$ cat src/rtl/hazard_scoreboard.sv
`default_nettype none
// ============================================================================
//  Module   : hazard_scoreboard
//  Purpose  : Hazard and forwarding controller for an in-order MIPS pipeline.
//             A shifting scoreboard tracks every in-flight instruction from
//             EX (entry 1) to WB (entry DEPTH). For the instruction in ID it
//             produces the EX forwarding selects, the load-use stall and the
//             branch flush, and it counts stall and flush events.
//  Revision : 1.0  initial release
// ----------------------------------------------------------------------------
//  Parameters
//    ADDR_W      register address width (address 0 is the zero register)
//    DEPTH       scoreboard entries after ID, 2..8
//    LOAD_STAGE  first entry index where a load result is forwardable
//    SEL_W       width of the forwarding selects
//  Ports
//    clk, rst            clock (state moves on the falling edge), sync reset
//    i_id_*              decoded fields of the instruction currently in ID
//    i_ex_branch_taken   branch in EX resolved taken this cycle
//    o_stall             hold PC and IF/ID, bubble into EX (combinational)
//    o_flush             kill IF/ID and ID/EX (combinational)
//    o_ex_valid          EX instruction is real (registered)
//    o_fwd_rs_ex/rt_ex   0 = register file, j = result of entry j (registered)
//    o_stall_cnt/flush_cnt  saturating 16-bit event counters
// ============================================================================
module hazard_scoreboard #(
  parameter int ADDR_W     = 5,
  parameter int DEPTH      = 3,
  parameter int LOAD_STAGE = 3,
  parameter int SEL_W      = $clog2(DEPTH + 1)
) (
  input  logic              clk,
  input  logic              rst,
  input  logic              i_id_valid,
  input  logic [ADDR_W-1:0] i_id_rs_addr,
  input  logic [ADDR_W-1:0] i_id_rt_addr,
  input  logic              i_id_uses_rs,
  input  logic              i_id_uses_rt,
  input  logic              i_id_reg_write,
  input  logic              i_id_is_load,
  input  logic [ADDR_W-1:0] i_id_dst_addr,
  input  logic              i_ex_branch_taken,
  output logic              o_stall,
  output logic              o_flush,
  output logic              o_ex_valid,
  output logic [SEL_W-1:0]  o_fwd_rs_ex,
  output logic [SEL_W-1:0]  o_fwd_rt_ex,
  output logic [15:0]       o_stall_cnt,
  output logic [15:0]       o_flush_cnt
);

  localparam logic [15:0] c_CNT_MAX = 16'hFFFF;

  // Scoreboard entries, index 1 = EX ... DEPTH = WB.
  logic [DEPTH:1]    r_vld;
  logic [DEPTH:1]    r_rw;
  logic [DEPTH:1]    r_ld;
  logic [ADDR_W-1:0] r_dst [1:DEPTH];

  logic [SEL_W-1:0]  r_fwd_rs;
  logic [SEL_W-1:0]  r_fwd_rt;
  logic [15:0]       r_stall_cnt;
  logic [15:0]       r_flush_cnt;

  logic              w_rs_live;
  logic              w_rt_live;
  logic [DEPTH:1]    w_rs_match;
  logic [DEPTH:1]    w_rt_match;
  logic [SEL_W-1:0]  w_fwd_rs;
  logic [SEL_W-1:0]  w_fwd_rt;
  logic              w_load_hit;
  logic              w_flush;
  logic              w_stall;
  logic              w_issue;

  // A source only participates when it is really read and is not $0.
  assign w_rs_live = i_id_valid & i_id_uses_rs & (i_id_rs_addr != '0);
  assign w_rt_live = i_id_valid & i_id_uses_rt & (i_id_rt_addr != '0);

  generate
    for (genvar gk = 1; gk <= DEPTH; gk++) begin : g_match
      assign w_rs_match[gk] = w_rs_live & r_vld[gk] & r_rw[gk] &
                              (r_dst[gk] == i_id_rs_addr);
      assign w_rt_match[gk] = w_rt_live & r_vld[gk] & r_rw[gk] &
                              (r_dst[gk] == i_id_rt_addr);
    end
  endgenerate

  // Scan oldest to youngest so the youngest match overwrites. Entry DEPTH is
  // excluded: WB writes the register file before ID reads it, so select 0.
  // The consumer reaches EX one edge later, hence the k+1 select value.
  always_comb begin
    w_fwd_rs = '0;
    w_fwd_rt = '0;
    for (int k = DEPTH - 1; k >= 1; k--) begin
      if (w_rs_match[k]) begin
        w_fwd_rs = SEL_W'(k + 1);
      end
      if (w_rt_match[k]) begin
        w_fwd_rt = SEL_W'(k + 1);
      end
    end
  end

  // A load whose result will still be too young when the consumer reaches EX
  // (k+1 below LOAD_STAGE) forces a stall.
  always_comb begin
    w_load_hit = 1'b0;
    for (int k = 1; k <= DEPTH; k++) begin
      if ((k + 1) < LOAD_STAGE) begin
        if (r_ld[k] & (w_rs_match[k] | w_rt_match[k])) begin
          w_load_hit = 1'b1;
        end
      end
    end
  end

  // Flush wins over stall: the ID instruction is discarded anyway.
  assign w_flush = i_ex_branch_taken;
  assign w_stall = ~w_flush & w_load_hit;
  assign w_issue = i_id_valid & ~w_flush & ~w_stall;

  always_ff @(negedge clk) begin
    if (rst) begin
      r_vld       <= '0;
      r_rw        <= '0;
      r_ld        <= '0;
      for (int k = 1; k <= DEPTH; k++) begin
        r_dst[k] <= '0;
      end
      r_fwd_rs    <= '0;
      r_fwd_rt    <= '0;
      r_stall_cnt <= '0;
      r_flush_cnt <= '0;
    end else begin
      for (int k = DEPTH; k >= 2; k--) begin
        r_vld[k] <= r_vld[k-1];
        r_rw[k]  <= r_rw[k-1];
        r_ld[k]  <= r_ld[k-1];
        r_dst[k] <= r_dst[k-1];
      end
      // Entry 1 receives either the ID instruction or an all-zero bubble.
      r_vld[1] <= w_issue;
      r_rw[1]  <= w_issue & i_id_reg_write;
      r_ld[1]  <= w_issue & i_id_is_load;
      r_dst[1] <= w_issue ? i_id_dst_addr : '0;
      r_fwd_rs <= w_issue ? w_fwd_rs : '0;
      r_fwd_rt <= w_issue ? w_fwd_rt : '0;
      if (w_stall && (r_stall_cnt != c_CNT_MAX)) begin
        r_stall_cnt <= r_stall_cnt + 16'd1;
      end
      if (w_flush && (r_flush_cnt != c_CNT_MAX)) begin
        r_flush_cnt <= r_flush_cnt + 16'd1;
      end
    end
  end

  assign o_stall     = w_stall;
  assign o_flush     = w_flush;
  assign o_ex_valid  = r_vld[1];
  assign o_fwd_rs_ex = r_fwd_rs;
  assign o_fwd_rt_ex = r_fwd_rt;
  assign o_stall_cnt = r_stall_cnt;
  assign o_flush_cnt = r_flush_cnt;

endmodule
`default_nettype wire

$ cat config.mk
export PLATFORM = asap7
export DESIGN_NAME = hazard_scoreboard
export DESIGN_NICKNAME = d
export VERILOG_FILES = /design/src/rtl/hazard_scoreboard.sv
export SDC_FILE = /design/constraint.sdc
export NUM_CORES = 1
export LEC_CHECK = 0
export ABC_AREA = 0
export BUFFER_PORTS_ARGS = -buffer_cell BUFx2_ASAP7_75t_R
export CAP_MARGIN = 20
export CORE_MARGIN = 2.5
export CORE_UTILIZATION = 50
export CORNER = TC
export DETAILED_ROUTE_END_ITERATION = 6
export GPL_TIMING_DRIVEN = 0
export PLACE_DENSITY = 0.8
export SLEW_MARGIN = 20
export SYNTH_ARGS = -nofsm -noshare
export SYNTH_HDL_FRONTEND = slang
export SYNTH_SLANG_ARGS = --single-unit
export TNS_END_PERCENT = 20
$ cat constraint.sdc
# times in ps, capacitances in fF
create_clock -name clk -period 335 [get_ports clk]
set_clock_uncertainty 10 [all_clocks]
set_input_delay 67 -clock clk [delete_from_list [all_inputs] [get_ports clk]]
set_output_delay 67 -clock clk [all_outputs]
set_load 1 [all_outputs]
# --- Word level (Yosys, flattened, before mapping) ---
# Memories as Yosys holds them, arrays and structs flattened.
# Index checks and enable logic that the tools add are counted.
totals:
  register_bits: 41
  n_memories: 1
  ramBits: 15
  wordCells: 66
op_classes:
  n_bitwise: 29
  addsub: 2
  n_reduce_logical: 7
  n_eq_ne: 6
  mux: 12
memory_table:
  columns: ["name", "words", "word_bits", "read_ports", "rd_clocked_by_memory_dff", "wr", "line_no", "source"]
  rows:
  - ["r_dst", 3, 5, 2, 0, 3, "58", "logic [ADDR_W-1:0] r_dst [1:DEPTH];"]
ops:
  columns: ["operator", "n"]
  rows:
  - ["adder 16 x 1 -> 16 bit, second input constant", 2]
  - ["inequality test 16 bit, second input constant", 2]
  - ["bitwise AND 1 bit", 22]
  - ["equality test 5 bit", 4]
  - ["2-to-1 mux 5 bit", 4]
  - ["nonzero test 5 bit", 2]
  - ["2-to-1 mux 2 bit", 4]
  - ["OR reduction 3 bit", 2]
  - ["2-to-1 mux 1 bit", 4]
  - ["OR 1 bit", 4]
  - ["NOT 1 bit", 3]
  - ["logical AND 1 bit", 2]
  - ["OR reduction 2 bit", 1]

# --- Depth between registers and ports, before layout ---
# Gate-level depths: netlist of the first run.
logic_depth:
  word_depth: 13
  ltp_mapped: 8

==> results of run 1 <==
==> layout by cell type (no fill, tap or decap), types with 4 or more instances in the layout <==
| cell type | netlist | final |
|---|---|---|
| OR5x1_ASAP7_75t_R | 6 | 6 |
| DFFLQNx1_ASAP7_75t_R | 51 | 49 |
| INVx1_ASAP7_75t_R | 50 | 44 |
| NAND2x1_ASAP7_75t_R | 14 | 10 |
| INVx2_ASAP7_75t_R | 0 | 5 |
| OAI21x1_ASAP7_75t_R | 5 | 5 |
| AO21x1_ASAP7_75t_R | 8 | 8 |
| BUFx3_ASAP7_75t_R | 2 | 81 |
| AOI21x1_ASAP7_75t_R | 7 | 7 |
| AND2x2_ASAP7_75t_R | 12 | 12 |
| BUFx12f_ASAP7_75t_R | 0 | 5 |
| AND5x1_ASAP7_75t_R | 5 | 5 |
| NOR2x1_ASAP7_75t_R | 22 | 22 |
| BUFx6f_ASAP7_75t_R | 0 | 6 |
| XOR2x2_ASAP7_75t_R | 18 | 18 |
| OA211x2_ASAP7_75t_R | 13 | 13 |
| NAND2x2_ASAP7_75t_R | 0 | 4 |
| OA21x2_ASAP7_75t_R | 14 | 14 |
| AND4x1_ASAP7_75t_R | 16 | 16 |
| OR2x2_ASAP7_75t_R | 9 | 9 |
| OR3x1_ASAP7_75t_R | 11 | 11 |
| AND3x1_ASAP7_75t_R | 16 | 16 |
| BUFx2_ASAP7_75t_R | 12 | 24 |
| OR4x1_ASAP7_75t_R | 4 | 4 |
==> layer usage <==
layer	part of all wire	global-route usage	vias to the layer above
M6	0	0	0
M5	0.033	0.01492	0
M3	0.50	0.1173	193
M4	0.12	0.03051	38
M7	0	0	-
M2	0.34	0.1026	1619
M1	-	-	1293
==> layout make-up <==
type	count	area, um^2	area share
inverter	50	2.318	0.04375
tap	64	1.866	0.03522
timing repair buffer	99	9.054	0.1709
buffer	14	1.837	0.03467
clock buffer	5	0.3645	0.006879
multi-input combinational	202	22.10	0.4172
clock inverter	3	0.5395	0.01018
sequential	51	14.90	0.2812
==> state kept, by name, indices dropped and copies added, names as in the netlist <==
signal	cells
r_ld	1
r_dst	10
o_flush_cnt	16
r_rw	2
o_fwd_rs_ex	2
o_fwd_rt_ex	2
r_vld	2
o_stall_cnt	16
==> repair_timing <==
| item | CTS | global route |
|---|---|---|
| setup endpoints to repair | 72 | 73 |
| hold buffers | 0 | 0 |
| pin swaps | 17 | 9 |
| resized for setup | 80 | 2 |
| setup buffers | 25 | 14 |
==> report_power, final <==
group	switching, mW	internal [mW]	total (mW)	leakage (nW)
combinational	0.0160	0.0216	0.0377	44.7
clock	0.0675	0.0222	0.0898	0.765
sequential	0.00163	0.180	0.181	11.3
total	0.0852	0.223	0.309	56.8
==> logic make-up (layout without fill, tap and decap cells) <==
group | Yosys count | count (layout) | synth area share
DFF | 51 | 51 | 0.3720
AOI/OAI and AO/OA | 55 | 55 | 0.1583
buffers and inverters | 64 | 171 | 0.08096
xor gates and xnor gates | 21 | 21 | 0.08425
and+or+nand+nor | 126 | 126 | 0.3045
==> final timing paths <==
kind	startpoint	endpoint	slack [ps]	depth (start not counted)
min	r_rw[1]$_SDFF_NP0_	r_rw[2]$_SDFF_NP0_	49	1
max reg2reg	o_stall_cnt[2]$_SDFFE_NP0P_	o_stall_cnt[11]$_SDFFE_NP0P_	-27	6
max	r_dst[1][4]$_SDFF_NP0_	o_stall	-201	7
min reg2reg	r_rw[1]$_SDFF_NP0_	r_rw[2]$_SDFF_NP0_	49	1
==> through the flow <==
step | TNS, ps | hold slack, ps
5_1_grt | -5163 | 51.29
4_1_cts | -4950 | 49.07
3_5_place_dp | -5866 | 51.88
6_report | -4839 | 49.13
3_3_place_gp | -5841 | 51.28
2_1_floorplan | -3769 | 50.83
==> results.txt, run 1 <==
- Clock tree synthesis found a total of 51 sinks.
- Entering global routing, the biggest net connects 19 pins.
- The repair_antennas step left the layout with diodes totalling 0.
- The layout has 408 filler cells.
* Crit path DAT: around 460 ps
* Worst slew margin relative to its limit: 0.7618
- Most instantiated cells after synthesis: 51 x DFFLQNx1_ASAP7_75t_R, 50 x INVx1_ASAP7_75t_R, 22 x NOR2x1_ASAP7_75t_R
* DP Area: approximately 47 um^2
- Leftover overflow at the end of global routing: 0
- Number of placed instances with taps included: ~440
- Post-layout net count: 446
* Reg clk slew, reported paths: approximately 44 ps
- Post-route M2 wirelength: 309 um
- Kind of cell adding the most delay to the critical path: flip-flops
- OpenSTA, run right after detailed placement, puts the worst setup slack at -146.1 ps.
- A synthesized cell averages ~0.13 um^2.
- The tightest min-delay check is of the register to register type.
- Max-cap violations in this run came to 0.
* Total Power: 0.3087 mW
- Total die area: roughly 190 um^2
- Share of final-layout standard cells stronger than drive strength 1: 0.4953
- Counting flops with an async set or reset pin after synthesis yields a share of 0.
- After layout, the worst setup slack is -201.5 ps.
* I/O pin count: 62
- Insertion delay of the later-clocked pin in the worst-skew pair: 61 ps
* Remaining antenna violation count: 0
- Library cells used by synthesis: 32
- For this run, the number of Yosys warnings is 1.
- Number of synthesized register bits: just over 50
- The share of synthesized area in the top cell type comes to 0.3720.
- Among all cell types in the netlist, the one instantiated most often is DFFLQNx1_ASAP7_75t_R.
- Of all nets on the critical path, the largest fanout is 4.
* Count of port buffers added during placement: 60
- Slew at the pin with the worst max-slew slack: approximately 76 ps
- For this block, the initial DRC count from the detailed router was roughly 60.
* Number of nets produced by synthesis: between 300 and 400
- The analysis attributes to cell leakage a power of between 50 and 60 nW.
- RSZ-0062 raised after global routing: true
* Half-perimeter wire length after detailed placement: slightly below 700 um
- Compared with the post-synthesis result, the final layout area differs by 32.53%.
- Number of max-slew violations in the final report: 0
- The checks that failed: setup timing.
* Largest cells by area after synthesis: DFFLQNx1_ASAP7_75t_R 37%, XOR2x2_ASAP7_75t_R 7.2%, INVx1_ASAP7_75t_R 5.5%, NOR2x1_ASAP7_75t_R 4.8%, AND4x1_ASAP7_75t_R 4.1%
- The worst setup path is of the register to primary output kind.
- Synthesis produced a netlist whose cell count is about 320.
- After detailed routing, the total wire length is 908 um.
- Buffer type at the clock tree root: BUFx2_ASAP7_75t_R
- The run finished, with violations left.
- The biggest area contributor in the post-synthesis netlist is DFFLQNx1_ASAP7_75t_R.
- Cell chain of the critical path: BUFx6f, XOR2x2, AND4x1, NAND3x1, INVx1, OA211x2, BUFx3
- Slowest cell delay on critical path: between 60 and 70 ps
* Via count of the first global-routing pass: about 2900
- Routed wire length per instance: 1.861 um
- TritonCTS Buffers: 5
- The worst-case IR drop observed on VDD is between 2000 and 2500 uV.
* Cell at the slowest stage of the critical path: DFFLQNx1_ASAP7_75t_R
- The most used flip-flop cell after synthesis is DFFLQNx1_ASAP7_75t_R.
- The first global-routing pass estimated 1399 um of wire.
- Finish-stage setup viols: between 60 and 70
* Total buffers and inverters traversed by the critical path: 3
- In the detailed route, the total length drawn on M4 is roughly 110 um.
- Pwr Density: between 5000 and 6000 nW/um^2
* Chip Width: between 10 and 15 um
- The share of the Yosys chip area taken by registers is 0.3720.
- The worst setup path is launched from a register.
- For the worst setup path, the data required time is 258 ps.
- For this run, the total global-route usage over all layers was measured as 0.05489.
- The final route contains 3143 vias.
* First-pass iteration count of the detailed router: 4
* Starting density of the core: 0.5225
- The finished cells cover about 53 um^2.
* Final hold violations: 0
- TritonCTS built the clock tree.
- Core Region: between 70 and 80 um^2
- Critical Path Sink Type: primary output
* Utilization after layout: 0.6925
- Last weighted congestion value of the routability-driven placer: between 0.5 and 0.6
- Wire segments on M3 add up to 454 um in the final route.
- Maximum buffer depth of the clock tree: 2
* Number of remaining DRC errors: 0
- Row Count: 32
* Vertical extent of the die: 13.94 um
- The H-tree was split into 2 levels.
- Number of standard cells in the final layout excluding fillers: 488
- Detailed-route vias per instance: 6.441
- Synthesized cell area: ~40 um^2
Note: power is estimated with default switching activity, not from simulation.
==> run 2: changes to the inputs <==
--- a/config.mk
+++ b/config.mk
@@ -12,7 +12,6 @@
 export CORE_UTILIZATION = 50
 export CORNER = TC
 export DETAILED_ROUTE_END_ITERATION = 6
-export GPL_TIMING_DRIVEN = 0
 export PLACE_DENSITY = 0.8
 export SLEW_MARGIN = 20
 export SYNTH_ARGS = -nofsm -noshare
==> run 2 against run 1 <==
Compared with the run above: utilization increased by 5.9 points; highest routed layer unchanged; the run still ends with setup timing unresolved; register-to-register slack improved by 17 ps; first-iteration DRC count increased by 11%.
==> results.txt, run 2 (synthesized netlist as in run 1, its figures left out) <==
- Instance count along the most critical hold path: 1 (unchanged)
- Leftover overflow at the end of global routing: 0 (unchanged)
- I/O pin count: 62 (unchanged)
- Total wire length after detailed routing: 961 um (was 908 um)
- Setup slack of the most critical reg-to-reg path: -9 ps (was -27 ps)
- Clock tree sinks: 51 (unchanged)
- The share of final-layout standard cells stronger than drive strength 1 is 0.5357 (was 0.4953).
* Reg-to-Reg End: o_stall_cnt[11]$_SDFFE_NP0P_ (unchanged)
* Max H-tree Level: 2 (unchanged)
- Failing checks: setup timing (unchanged).
* Finish-stage setup viols: 69 (unchanged)
* Row Count: 32 (unchanged)
- Cts hold-fix bufs: 0 (unchanged)
- Critical Path Sink Type: primary output (unchanged)
- Antenna diodes: 0 (unchanged)
- The sort of element at the start of the critical path is a register (unchanged).
- Total die area: 194.4 um^2 (unchanged)
- The startpoint of the tightest hold check path is r_dst[1][0]$_SDFF_NP0_ (was r_rw[1]$_SDFF_NP0_).
- The number of filler instances in the final layout came to 373 (was 408).
- The classification of the worst-slack hold path is register to register (unchanged).
* Global-route wire length before repair: 1522 um (was 1399 um)
- Crit path DAT: 461 ps (was 459 ps)
- The TritonCTS clock tree was done (unchanged).
- The total negative slack for setup checks is -4826 ps (was -4839 ps).
- Number of placed instances with taps included: 514 (was 441)
* First-pass iteration count of the detailed router: 3 (was 4)
- Core Region: 76.52 um^2 (unchanged)
- The number of nets with antenna violations after detailed routing is 0 (unchanged).
- Number of remaining DRC errors: 0 (unchanged)
* Initial detailed-routing violation count: 68 (was 61)
- Maximum ir drop on the vdd rail: 2734 uV (was 2045 uV)
* Half-perimeter wire length after detailed placement: 765.6 um (was 689.1 um)
- TritonCTS Buffers: 5 (unchanged)
* RSZ-0062 raised after global routing: true (unchanged)
* Chip Width: 13.94 um (unchanged)
- Min-Delay Endpoint: r_dst[2][0]$_SDFF_NP0_ (was r_rw[2]$_SDFF_NP0_)
- Vertical extent of the die: 13.94 um (unchanged)
- The later-pin clock latency in the skew report came to 60 ps (was 61 ps).
- The max-capacitance violation count is 0 (unchanged).
- Final hold violations: 0 (unchanged)
- Most common library cell in the layout ignoring fill and taps: BUFx3_ASAP7_75t_R (unchanged)
- Via count of the first global-routing pass: 3295 (was 2944)
- The root buffer cell is BUFx2_ASAP7_75t_R (unchanged).
* Routed via count: 3389 (was 3143)
* Number of max-slew violations in the final report: 0 (unchanged)
* Outcome: complete, but fails checks (unchanged)
* Layout overhead on the synthesized area: 43.84% (was 32.53%)
- Post-layout net count: 498 (was 446)
- Routed wire length per instance: 1.780 um (was 1.861 um)
- Final Hold Slack: 56.90 ps (was 49.13 ps)
- Largest net degree at the start of global routing: 19 (unchanged)
* Utilization after layout: 0.7515 (was 0.6925)
- The per-cell via count in the routed design was 6.276 (was 6.441).
- Critical path class: register to primary output (unchanged)
- The least setup slack across all paths after layout came to -203.1 ps (was -201.5 ps).
- Last weighted congestion value of the routability-driven placer: 0.5276 (was 0.5482)
* Count of port buffers added during placement: 61 (was 60)
- The depth of the most critical reg-to-reg path came to 7 (was 6).
* Pwr Density: 5476 nW/um^2 (was 5826 nW/um^2)
* Reg clk slew, reported paths: 44 ps (about the same)
* CP Data Required Time: 258 ps (about the same)
- The remaining max-slew budget at the tightest pin was 0.7489 (was 0.7618).
- The largest driver fanout on the critical path is 4 (unchanged).
- The effective utilization at floorplan is 0.5225 (unchanged).
- The source of the worst register-to-register timing path is o_stall_cnt[4]$_SDFFE_NP0P_ (was o_stall_cnt[2]$_SDFFE_NP0P_).
- Most frequent cells in the layout: 136 x BUFx3_ASAP7_75t_R, 51 x DFFLQNx1_ASAP7_75t_R, 47 x INVx1_ASAP7_75t_R (was 81 x BUFx3_ASAP7_75t_R, 49 x DFFLQNx1_ASAP7_75t_R, 44 x INVx1_ASAP7_75t_R).
* Leakage power summed over all cells: 65.23 nW (was 56.76 nW)
- The number of standard cells in the final layout excluding fillers was 540 (was 488).
- Slew at the pin with the worst max-slew slack: 80.37 ps (was 76.21 ps)
* Maximum buffer depth of the clock tree: 2 (unchanged)
- The overall routing resource usage was 0.05925 (was 0.05489).
## run 2: cell types whose count changed in the layout (fill, tap and decap cells not counted)
cell                  delta
DFFLQNx1_ASAP7_75t_R     +2
NAND2x2_ASAP7_75t_R      -2
INVx3_ASAP7_75t_R        +1
BUFx6f_ASAP7_75t_R       +2
INVx2_ASAP7_75t_R        -3
INVx5_ASAP7_75t_R        -1
NAND2x1_ASAP7_75t_R      +2
BUFx3_ASAP7_75t_R       +55
INVx1_ASAP7_75t_R        +3
DFFLQNx2_ASAP7_75t_R     -2
BUFx2_ASAP7_75t_R        -5
## run 2: area by class of cell
class                           instances  area, um^2  area share
Inverter                               50       2.245     0.03905
Sequential cell                        51       14.87      0.2586
Clock buffer                            5      0.3645    0.006339
Tap cell                               64       1.866     0.03245
Timing Repair Buffer                  165       15.63      0.2718
Clock inverter                          3      0.5395    0.009381
Multi-Input combinational cell        202       21.99      0.3824
## run 2: worst max-delay path by stage
stage,end,start,cells past startpoint
2_1_floorplan,o_stall_cnt[8]$_SDFFE_NP0P_,i_id_rt_addr[0],7
3_3_place_gp,o_stall_cnt[0]$_SDFFE_NP0P_,i_id_rt_addr[0],8
3_5_place_dp,o_stall_cnt[0]$_SDFFE_NP0P_,i_id_rt_addr[0],8
4_1_cts,o_stall,r_dst[1][4]$_SDFF_NP0_,6
5_1_grt,o_stall,r_dst[1][2]$_SDFF_NP0_,6
6_report,o_stall,r_dst[1][4]$_SDFF_NP0_,6
## run 2: critical path, stage by stage (launching register included)
cell and delay (ps):
DFFLQNx1_ASAP7_75t_R 81, XOR2x2_ASAP7_75t_R 42, AND4x1_ASAP7_75t_R 34, NAND3x1_ASAP7_75t_R 14, INVx1_ASAP7_75t_R 15, OA211x2_ASAP7_75t_R 29
BUFx3_ASAP7_75t_R 18
## run 2: where the power goes
group | total, mW | internal [mW] | switching [mW]
Clock | 0.0893 | 0.0223 | 0.0671
Combinational | 0.0445 | 0.0269 | 0.0175
Sequential | 0.181 | 0.180 | 0.00154
Total | 0.315 | 0.229 | 0.0861
## run 2: layer usage
metal	vias up	GRT usage	wire length [um]
M7	-	0	0
M6	0	0	0
M3	168	0.1303	501
M5	0	0.01823	42
M4	42	0.02847	96
M2	1782	0.1085	321
M1	1397	-	-
## run 2: stage by stage
stage                     cell area (um^2)  setup slack, ps  total power, mW
after floorplan                      40.55           -105.7           0.2090
after CTS                            56.80           -203.2           0.3148
after global routing                 57.50           -212.3           0.3224
final                                57.50           -203.1           0.3149
after global placement               53.29           -134.5           0.2276
after detailed placement             53.29           -136.3           0.2281
## run 2: repair_timing
| action | in CTS | in global routing |
|---|---|---|
| setup endpoints to repair | 71 | 69 |
| setup buffers | 9 | 8 |
| cloned | 1 | 0 |
| gates resized for setup | 71 | 0 |
| pin swaps | 24 | 8 |
==> run 3: changes to the inputs <==
--- a/config.mk
+++ b/config.mk
@@ -8,11 +8,14 @@
 export ABC_AREA = 0
 export BUFFER_PORTS_ARGS = -buffer_cell BUFx2_ASAP7_75t_R
 export CAP_MARGIN = 20
+export CELL_PAD_IN_SITES_DETAIL_PLACEMENT = 0
+export CELL_PAD_IN_SITES_GLOBAL_PLACEMENT = 1
 export CORE_MARGIN = 2.5
-export CORE_UTILIZATION = 50
+export CORE_UTILIZATION = 43
 export CORNER = TC
+export CTS_BUF_LIST = BUFx16f_ASAP7_75t_R
 export DETAILED_ROUTE_END_ITERATION = 6
-export PLACE_DENSITY = 0.8
+export PLACE_DENSITY = 0.86
 export SLEW_MARGIN = 20
 export SYNTH_ARGS = -nofsm -noshare
 export SYNTH_HDL_FRONTEND = slang
==> run 3 against run 2 <==
Compared with the run above: the run still ends with setup timing unresolved; worst hold slack gained 10 ps; critical path type unchanged; sequential cell count did not move; cell count is 0.37% lower; via count fell by 3.6%; utilization shrank 8.9 points; critical path depth grew 1; critical endpoint unchanged; total power increased by 32%; first-iteration DRC count down 35%.
==> results.txt, run 3 (synthesized netlist as in run 1, its figures left out) <==
* Outcome: complete, but fails checks (unchanged)
* Failing checks: setup timing (unchanged)
- Among the stages of the critical path, the cell type that occurs most often is BUFx3_ASAP7_75t_R.
- The estimated wirelength of the detail-placed design came to 758.6 um (was 765.6 um).
* Vertical extent of the die: 14.64 um (was 13.94 um)
- Min-Delay Path Class: register to register (unchanged)
* CP Data Required Time: 258 ps (about the same)
- The M4 demand-to-capacity share in global routing came to 0.02473 (was 0.02847).
* First-pass iteration count of the detailed router: 2 (was 3)
- Setup TNS: -4200 ps (was -4826 ps)
* Most common library cell in the layout ignoring fill and taps: BUFx3_ASAP7_75t_R (unchanged)
- Crit path DAT: 431 ps (was 461 ps)
- The worst-margin pin slew is 77.51 ps (was 80.37 ps).
- The M3 routing resource usage after global routing came to 0.1145 (was 0.1303).
- Buffer type at the clock tree root: BUFx16f_ASAP7_75t_R (was BUFx2_ASAP7_75t_R)
- PnR worst setup slack: -173.0 ps (was -203.1 ps)
- The final estimated routing congestion in global placement is 0.5373 (was 0.5276).
- Via count of the first global-routing pass: 3210 (was 3295)
* Final hold violations: 0 (unchanged)
- The remaining max-slew budget at the tightest pin came to 0.7578 (was 0.7489).
* Filler Cell Count: 470 (was 373)
- The via total after detailed routing is 3268 (was 3389).
* Count of port buffers added during placement: 61 (unchanged)
- The max-slew violation count is 0 (unchanged).
- The cell area after placement came to 53.93 um^2 (was 53.29 um^2).
- The peak per-stage delay on the critical path was 70 ps (was 81 ps).
- Cts hold-fix bufs: 0 (unchanged)
- Layout Cell Area excl Fill: 58.17 um^2 (was 57.50 um^2)
- Crit path launch type: register (unchanged)
* Number of remaining DRC errors: 0 (unchanged)
* Pwr Density: 7119 nW/um^2 (was 5476 nW/um^2)
* Crit Path Max Fanout: 4 (unchanged)
- Cell chain of the critical path: BUFx3, NAND2x1, AND3x1, NAND3x1, INVx1, OA211x2, BUFx3 (was XOR2x2, AND4x1, NAND3x1, INVx1, OA211x2, BUFx3).
* Row Count: 34 (was 32)
- Leakage power summed over all cells: 65.53 nW (was 65.23 nW)
* Largest net degree at the start of global routing: 24 (was 19)
- Global-route total usage across every layer: 0.05171 (was 0.05925)
- Area used by multi-input combinational logic: 22.03 um^2 (was 21.99 um^2)
- Insertion delay of the later-clocked pin in the worst-skew pair: 44 ps (was 60 ps)
* Number of placed instances with taps included: 524 (was 514)
- The footprint of the flip-flops and latches was 14.87 um^2 (unchanged).
- Clock tree sinks: 51 (unchanged)
* Max H-tree Level: 2 (unchanged)
* Maximum ir drop on the vdd rail: 3506 uV (was 2734 uV)
- The global-route wire length before repair came to 1455 um (was 1522 um).
- RSZ-0062 raised after global routing: true (unchanged)
- The clock slew at the register clock pins of the worst setup and hold paths came to 12 ps (was 44 ps).
* Number of max-cap violations: 0 (unchanged)
* Remaining antenna violation count: 0 (unchanged)
- The total setup violations reported at the end of the flow is 71 (was 69).
- Detailed-route vias per instance: 6.074 (was 6.276)
- Critical Path Sink Type: primary output (unchanged)
* Total buffers and inverters traversed by the critical path: 3 (was 2)
- I/O pin count: 62 (unchanged)
- Leftover overflow at the end of global routing: 0 (unchanged)
- The effective utilization at floorplan came to 0.4556 (was 0.5225).
- Total wire length after detailed routing: 928 um (was 961 um)
- Number of standard cells in the final layout excluding fillers: 538 (was 540)
- The path type of the worst setup path was register to primary output (unchanged).
* CTS tree: done (unchanged)
* Total die area: 214.4 um^2 (was 194.4 um^2)
- The net count reported at finish is 492 (was 498).
- Cell at the slowest stage of the critical path: DFFLQNx1_ASAP7_75t_R (unchanged)
* Most frequent cells in the layout: 127 x BUFx3_ASAP7_75t_R, 51 x DFFLQNx1_ASAP7_75t_R, 48 x INVx1_ASAP7_75t_R (was 136 x BUFx3_ASAP7_75t_R, 51 x DFFLQNx1_ASAP7_75t_R, 47 x INVx1_ASAP7_75t_R)
* Antenna diodes: 0 (unchanged)
- TritonCTS Buffers: 5 (unchanged)
- GR Layer Usage M2: 0.09793 (was 0.1085)
* Routed wire length per instance: 1.725 um (was 1.780 um)
* Layout overhead on the synthesized area: 45.52% (was 43.84%)
- Share of final-layout standard cells stronger than drive strength 1: 0.5340 (was 0.5357)
* Peak-usage layer in the global routing report: M3 (unchanged)
* Initial detailed-routing violation count: 44 (was 68)
* Chip Width: 14.64 um (was 13.94 um)
- The placeable core region was 87.74 um^2 (was 76.52 um^2).
- Kind of cell adding the most delay to the critical path: flip-flops (unchanged)
- The maximum buffer depth of the clock tree came to 2 (unchanged).
-- run 3: path summary, 6_finish.rpt --
path         slack (ps)              startpoint  cells past startpoint                          end
max reg2reg          12  r_dst[1][4]$_SDFF_NP0_                      8  o_stall_cnt[8]$_SDFFE_NP0P_
min reg2reg          67      r_rw[1]$_SDFF_NP0_                      2           r_rw[2]$_SDFF_NP0_
min                  67      r_rw[1]$_SDFF_NP0_                      2           r_rw[2]$_SDFF_NP0_
max                -173  r_dst[1][2]$_SDFF_NP0_                      7                      o_stall
-- run 3: cell type report --
type	count	area share
Tap cell	68	0.03409
Clock inverter	3	0.005013
Clock buffer	5	0.02757
Multi-Input combinational cell	202	0.3787
Sequential cell	51	0.2556
Timing Repair Buffer	159	0.2607
Inverter	50	0.03835
-- run 3: worst min-delay path: cells and delay by family, from the launching register on --
family / cells / cell delay, ps
buffers and inverters: 1 / 22
and+or+nand+nor: 1 / 10
DFF: 1 / 57
-- run 3: power by group --
part	total (mW)	internal, mW	switching [mW]	leakage (nW)
registers	0.183	0.182	0.00147	11.2
logic	0.0466	0.0288	0.0178	51.4
clock network	0.184	0.109	0.0753	2.92
-- run 3: stage by stage --
stage                     hold slack (ps)  power, mW  setup slack [ps]    util
after CTS                           67.26     0.4148            -173.1  0.6599
after global routing                68.81     0.4221            -181.6  0.6630
after detailed placement            66.07     0.2305            -143.4  0.6147
after floorplan                     50.83     0.2090            -105.7       -
after global placement              64.63     0.2300            -141.6  0.6147
final                               66.87     0.4141            -173.0  0.6630
-- run 3: routing by layer --
metal | wire length [um] | part of all wire
M2 | 332 | 0.36
M5 | 24 | 0.026
M3 | 480 | 0.52
M7 | 0 | 0
M4 | 90 | 0.097
M6 | 0 | 0
-- run 3: repair_timing --
item | CTS | global route
pin swaps | 32 | 9
setup buffers | 5 | 0
cloned | 1 | 0
setup endpoints to repair | 81 | 74
gates resized for setup | 70 | 7
